<file path="config.mk">
export PLATFORM = asap7
export DESIGN_NAME = gray_dec_display
export DESIGN_NICKNAME = d
export VERILOG_FILES = /design/src/rtl/gray_dec_display.sv
export SDC_FILE = /design/constraint.sdc
export NUM_CORES = 1
export LEC_CHECK = 0
export ABC_AREA = 1
export BUFFER_PORTS_ARGS = -buffer_cell BUFx2_ASAP7_75t_R
export CAP_MARGIN = 20
export CORE_ASPECT_RATIO = 0.5
export CORE_MARGIN = 1.5
export CORE_UTILIZATION = 31
export CORNER = TC
export DETAILED_ROUTE_END_ITERATION = 8
export PLACE_DENSITY = 0.56
export SETUP_SLACK_MARGIN = 30.0
export SYNTH_ARGS = -nofsm -noshare
export SYNTH_HDL_FRONTEND = slang
export SYNTH_SLANG_ARGS = --single-unit
</file>
<file path="constraint.sdc">
# times in ps, capacitances in fF
create_clock -name clk -period 490 [get_ports clk]
set_clock_uncertainty 20 [all_clocks]
set_input_delay 24.5 -clock clk [delete_from_list [all_inputs] [get_ports clk]]
set_output_delay 24.5 -clock clk [all_outputs]
set_load 1 [all_outputs]
</file>
<file path="src/rtl/gray_dec_display.sv">
// rtl/gray_dec_display.sv - Gray-to-binary decoder with two-digit multiplexed 7-segment display
module gray_dec_display #(
    parameter int REFRESH_DIV    = 100000,
    parameter bit SEG_ACTIVE_LOW = 1'b1
) (
    input  logic       clk,
    input  logic       rst,
    input  logic [3:0] gray_in,
    input  logic       load,
    output logic [3:0] bin_out,
    output logic [3:0] dec_tens,
    output logic [3:0] dec_ones,
    output logic       valid,
    output logic [6:0] seg,
    output logic [1:0] an
);
    localparam int CW = $clog2(REFRESH_DIV);
    localparam logic [CW-1:0] CNT_MAX = CW'(REFRESH_DIV - 1);

    logic [3:0]    g_q, g_d;
    logic          s1_q, s1_d;
    logic [3:0]    bin_q, bin_d;
    logic [3:0]    tens_q, tens_d;
    logic [3:0]    ones_q, ones_d;
    logic          valid_q, valid_d;
    logic [CW-1:0] refresh_cnt_q, refresh_cnt_d;
    logic          sel_q, sel_d;

    logic [3:0] b;
    logic       ge10;

    always_comb begin
        b[3] = g_q[3];
        b[2] = b[3] ^ g_q[2];
        b[1] = b[2] ^ g_q[1];
        b[0] = b[1] ^ g_q[0];
        ge10 = (b >= 4'd10);

        g_d    = load ? gray_in : g_q;
        s1_d   = load;
        bin_d  = bin_q;
        tens_d = tens_q;
        ones_d = ones_q;
        valid_d = s1_q;
        // Stage 2 only advances behind a capture, so load=0 holds the data
        if (s1_q) begin
            bin_d  = b;
            tens_d = {3'b000, ge10};
            ones_d = b - (ge10 ? 4'd10 : 4'd0);
        end

        refresh_cnt_d = refresh_cnt_q + 1'b1;
        sel_d         = sel_q;
        if (refresh_cnt_q == CNT_MAX) begin
            refresh_cnt_d = '0;
            sel_d         = ~sel_q;
        end
    end

    always_ff @(posedge clk) begin
        if (rst) begin
            g_q           <= '0;
            s1_q          <= 1'b0;
            bin_q         <= '0;
            tens_q        <= '0;
            ones_q        <= '0;
            valid_q       <= 1'b0;
            refresh_cnt_q <= '0;
            sel_q         <= 1'b0;
        end else begin
            g_q           <= g_d;
            s1_q          <= s1_d;
            bin_q         <= bin_d;
            tens_q        <= tens_d;
            ones_q        <= ones_d;
            valid_q       <= valid_d;
            refresh_cnt_q <= refresh_cnt_d;
            sel_q         <= sel_d;
        end
    end

    logic [3:0] digit;
    logic [6:0] seg_lo;
    logic [1:0] an_lo;

    // Display is driven straight from the digit registers so it tracks them on the same edge
    always_comb begin
        digit = sel_q ? tens_q : ones_q;
        case (digit)
            4'd0:    seg_lo = 7'b1000000;
            4'd1:    seg_lo = 7'b1111001;
            4'd2:    seg_lo = 7'b0100100;
            4'd3:    seg_lo = 7'b0110000;
            4'd4:    seg_lo = 7'b0011001;
            4'd5:    seg_lo = 7'b0010010;
            4'd6:    seg_lo = 7'b0000010;
            4'd7:    seg_lo = 7'b1111000;
            4'd8:    seg_lo = 7'b0000000;
            4'd9:    seg_lo = 7'b0010000;
            default: seg_lo = 7'b1111111;
        endcase
        an_lo = sel_q ? 2'b01 : 2'b10;
        if (sel_q && (tens_q == 4'd0)) begin
            an_lo  = 2'b11;
            seg_lo = 7'b1111111;
        end
    end

    assign bin_out  = bin_q;
    assign dec_tens = tens_q;
    assign dec_ones = ones_q;
    assign valid    = valid_q;
    assign seg      = SEG_ACTIVE_LOW ? seg_lo : ~seg_lo;
    assign an       = SEG_ACTIVE_LOW ? an_lo : ~an_lo;
endmodule
</file>
==> metrics.md <==
| Metric | Value |
|---|---|
| Status | completed |
| Vias in the first global route | 1766 |
| Slew margin rel. | between 40% and 50% |
| Gpl congestion | between 0.5 and 0.6 |
| Min Hold Slack | between 4 and 5 ps |
| VDD IR max | between 1 and 1.5 mV |
| Placed Cells | 290 |
| Via-per-instance ratio | between 5 and 6 |
| DPL Wire Length | approximately 350 um |
| Finished Layout Cells | 313 |
| Critical path's top delay family | compound AO/OA/AOI/OAI gates |
| Tot Pwr | about 0.17 mW |
| Worst-Margin Slew | approximately 170 ps |
| Synth-to-layout area growth | 15.9% |
| Synth top area share | between 30 and 40% |
| Number of port buffers | 25 |
| DR DRC count | 0 |
| Max H-tree Level | 2 |
| Kind of critical path | register to output port |
| First-pass GRT wire length | around 760 um |
| CP peak stage delay | between 70 and 80 ps |
| Synthesized area | about 27 um2 |
| Bufs on Longest Clock Path | 2 |
| Synth area leader | DFFHQNx1 |
| Placed cell area | between 20 and 30 um2 |
| Crit-path max FO | 6 |
| Synth Warn # | 1 |
| Die area | roughly 160 um2 |
| Final Util | between 30 and 40% |
| Crit-path cells | INVx3 > AO21x1 > INVx2 > NAND2x1 > OA21x2 > OAI21x1 > BUFx2 |
| Max-capacitance violation count | 0 |
| Leakage | between 20 and 30 nW |
| Worst Setup Slack, final | 152 ps |
| Ys async rst share | 0% |
| Max Fclk | between 2 and 3 GHz |
| Antenna Cells | 0 |
| Share of layout cells above drive strength 1 | 32.5% |
| Top_reg_cell synth | DFFHQNx1 |
| Gr ovfl total | 0 |
| Bufs and invs on worst path | 3 |
| Power per cell area | 5270 nW/um2 |
| Starting Density | about a third |
| Via count | ~1800 |
| Die height | a little under 10 um |
| Clk root buf | BUFx4 |
| Ranking of synthesized cells by area | DFFHQNx1 34%, NOR2x1 13%, NAND2x1 6.7%, XOR2x2 5.9%, INVx1 5.8% |
| Core Box Area | between 80 and 90 um2 |
| Drt total wl | between 400 and 500 um |
| DR WL/cell | around 1.4 um |
| RSZ-0062 raised after global routing | no |
| Post-CTS resize count | 0 |
| Clock sink total | 32 |
| Final Max Tran Viols | 0 |
| Reg clk slew, reported paths | ~22 ps |
| Yosys cell types | 28 |
| Iter 0 DRT Violations | 15 |
| Synthesis-stage register bit count | 32 |
| Commonest non-fill, non-tap cells in the layout | 41 x BUFx2, 40 x NOR2x1, 36 x INVx1 |
| DR pass1 iterations | 3 |
| GR Util All Layers | 3.68% |
| Number of antenna-violating nets in the routed design | 0 |
| CP max-delay cell | DFFHQNx1 |
| Leading cell type in the layout, fill and taps excluded | BUFx2 |
| Critical Path Source Type | register |
| Synthesized instance count | between 200 and 250 |
| Tcrit/Tclk final | 68.9% |
| DP Worst Slack | about 200 ps |
| Clock latency on the worst-skew pair | 54 ps |
| Synth Area per Inst | around 0.12 um2 |
| CTS buffer count | 5 |
| Design Area, Final | 31.5 um2 |
| CP arrival | approximately 290 ps |
| Pin count of the biggest net entering global routing | 16 |
| Row cnt | 24 |
| CTS tree | done |
| Final setup vio count | 0 |
| Crit path capture type | output port |
| CP required | between 400 and 500 ps |
| Tmin final | roughly 340 ps |
| Die Span X | 16.3 um |
| Hold Crit Class | input pin to register |
| Fin Setup TNS | 0 ps |
| Final hold viol count | 0 |
| I/O pin cnt | 29 |
| Sequential fraction of the synthesis area | roughly a third |
| Nets@finish | around 270 |
==> synthesized netlist by cell type, types with 2 or more instances <==
| master | count |
|---|---|
| AOI21x1 | 11 |
| BUFx2 | 7 |
| AND3x1 | 5 |
| XNOR2x2 | 3 |
| NOR2x1 | 40 |
| OA21x2 | 12 |
| NAND3x1 | 5 |
| AO21x1 | 6 |
| AND2x2 | 6 |
| INVx1 | 36 |
| OAI21x1 | 12 |
| INVx3 | 2 |
| BUFx3 | 2 |
| NOR3x1 | 3 |
| OR3x1 | 3 |
| NAND2x1 | 21 |
| DFFHQNx1 | 32 |
| XOR2x2 | 10 |
==> flip-flops by register name, indices dropped and copies added, names as in the netlist <==
signal	cells
refresh_cnt_q	17
g_q	4
bin_out	4
valid	1
s1_q	1
dec_tens	1
sel_q	1
dec_ones	3
==> cells by family (layout without fill, tap and decap cells) <==
logic type      after synthesis  count (layout)  synth area share [%]
simple gates                 86              86                  30.2
buf+inv                      50              87                  10.0
compound gates               44              44                  17.7
flops                        32              32                  34.3
xor+xnor                     13              13                  7.66
other cells                   1               3                 0.161
==> path summary, 6_finish.rpt <==
path	start	to	slack [ps]	cells after the start
worst max-delay path	sel_q	seg[0]	152	7
worst min-delay path	load	s1_q	4	4
worst max register to register	refresh_cnt_q[13]	refresh_cnt_q[12]	200	7
worst min register to register	dec_tens[0]	dec_tens[0]	46	2
==> power breakdown <==
| group | leakage (nW) | internal [mW] | switching, mW |
|---|---|---|---|
| clock network | 1.05 | 0.0298 | 0.0270 |
| logic | 18.9 | 0.0138 | 0.0128 |
| registers | 7.10 | 0.0800 | 0.00269 |
==> tightest hold or removal path, delay by kind of cell <==
kind | cells | cell delay (ps)
buffers and inverters | 3 | 56
AND/OR/NAND/NOR | 1 | 13
==> per-layer routing <==
metal / global-route usage (%) / vias up / wire length [um]
M7: 0 / - / 0
M3: 7.56 / 52 / 214
M1: - / 764 / -
M2: 7.68 / 922 / 180
M6: 0 / 0 / 0
M5: 1.68 / 0 / 22
M4: 0.949 / 19 / 31
==> area by class of cell <==
type	instances	area, um2
Clock buffer	7	0.787
Clock inverter	1	0.0729
Fill cell	431	54.2
Inverter	39	1.78
Multi-Input combinational cell	143	15.1
Sequential cell	32	9.33
Tap cell	48	1.40
Tie cell	3	0.131
Timing Repair Buffer	40	2.92
==> what timing repair did <==
action | 4_1_cts | 5_1_grt
hold endpoints to repair | 7 | 0
hold buffers | 15 | 0
endpoints found under the setup margin | 0 | 0
setup buffers | 0 | 0
Note: power is estimated with default switching activity, not from simulation.
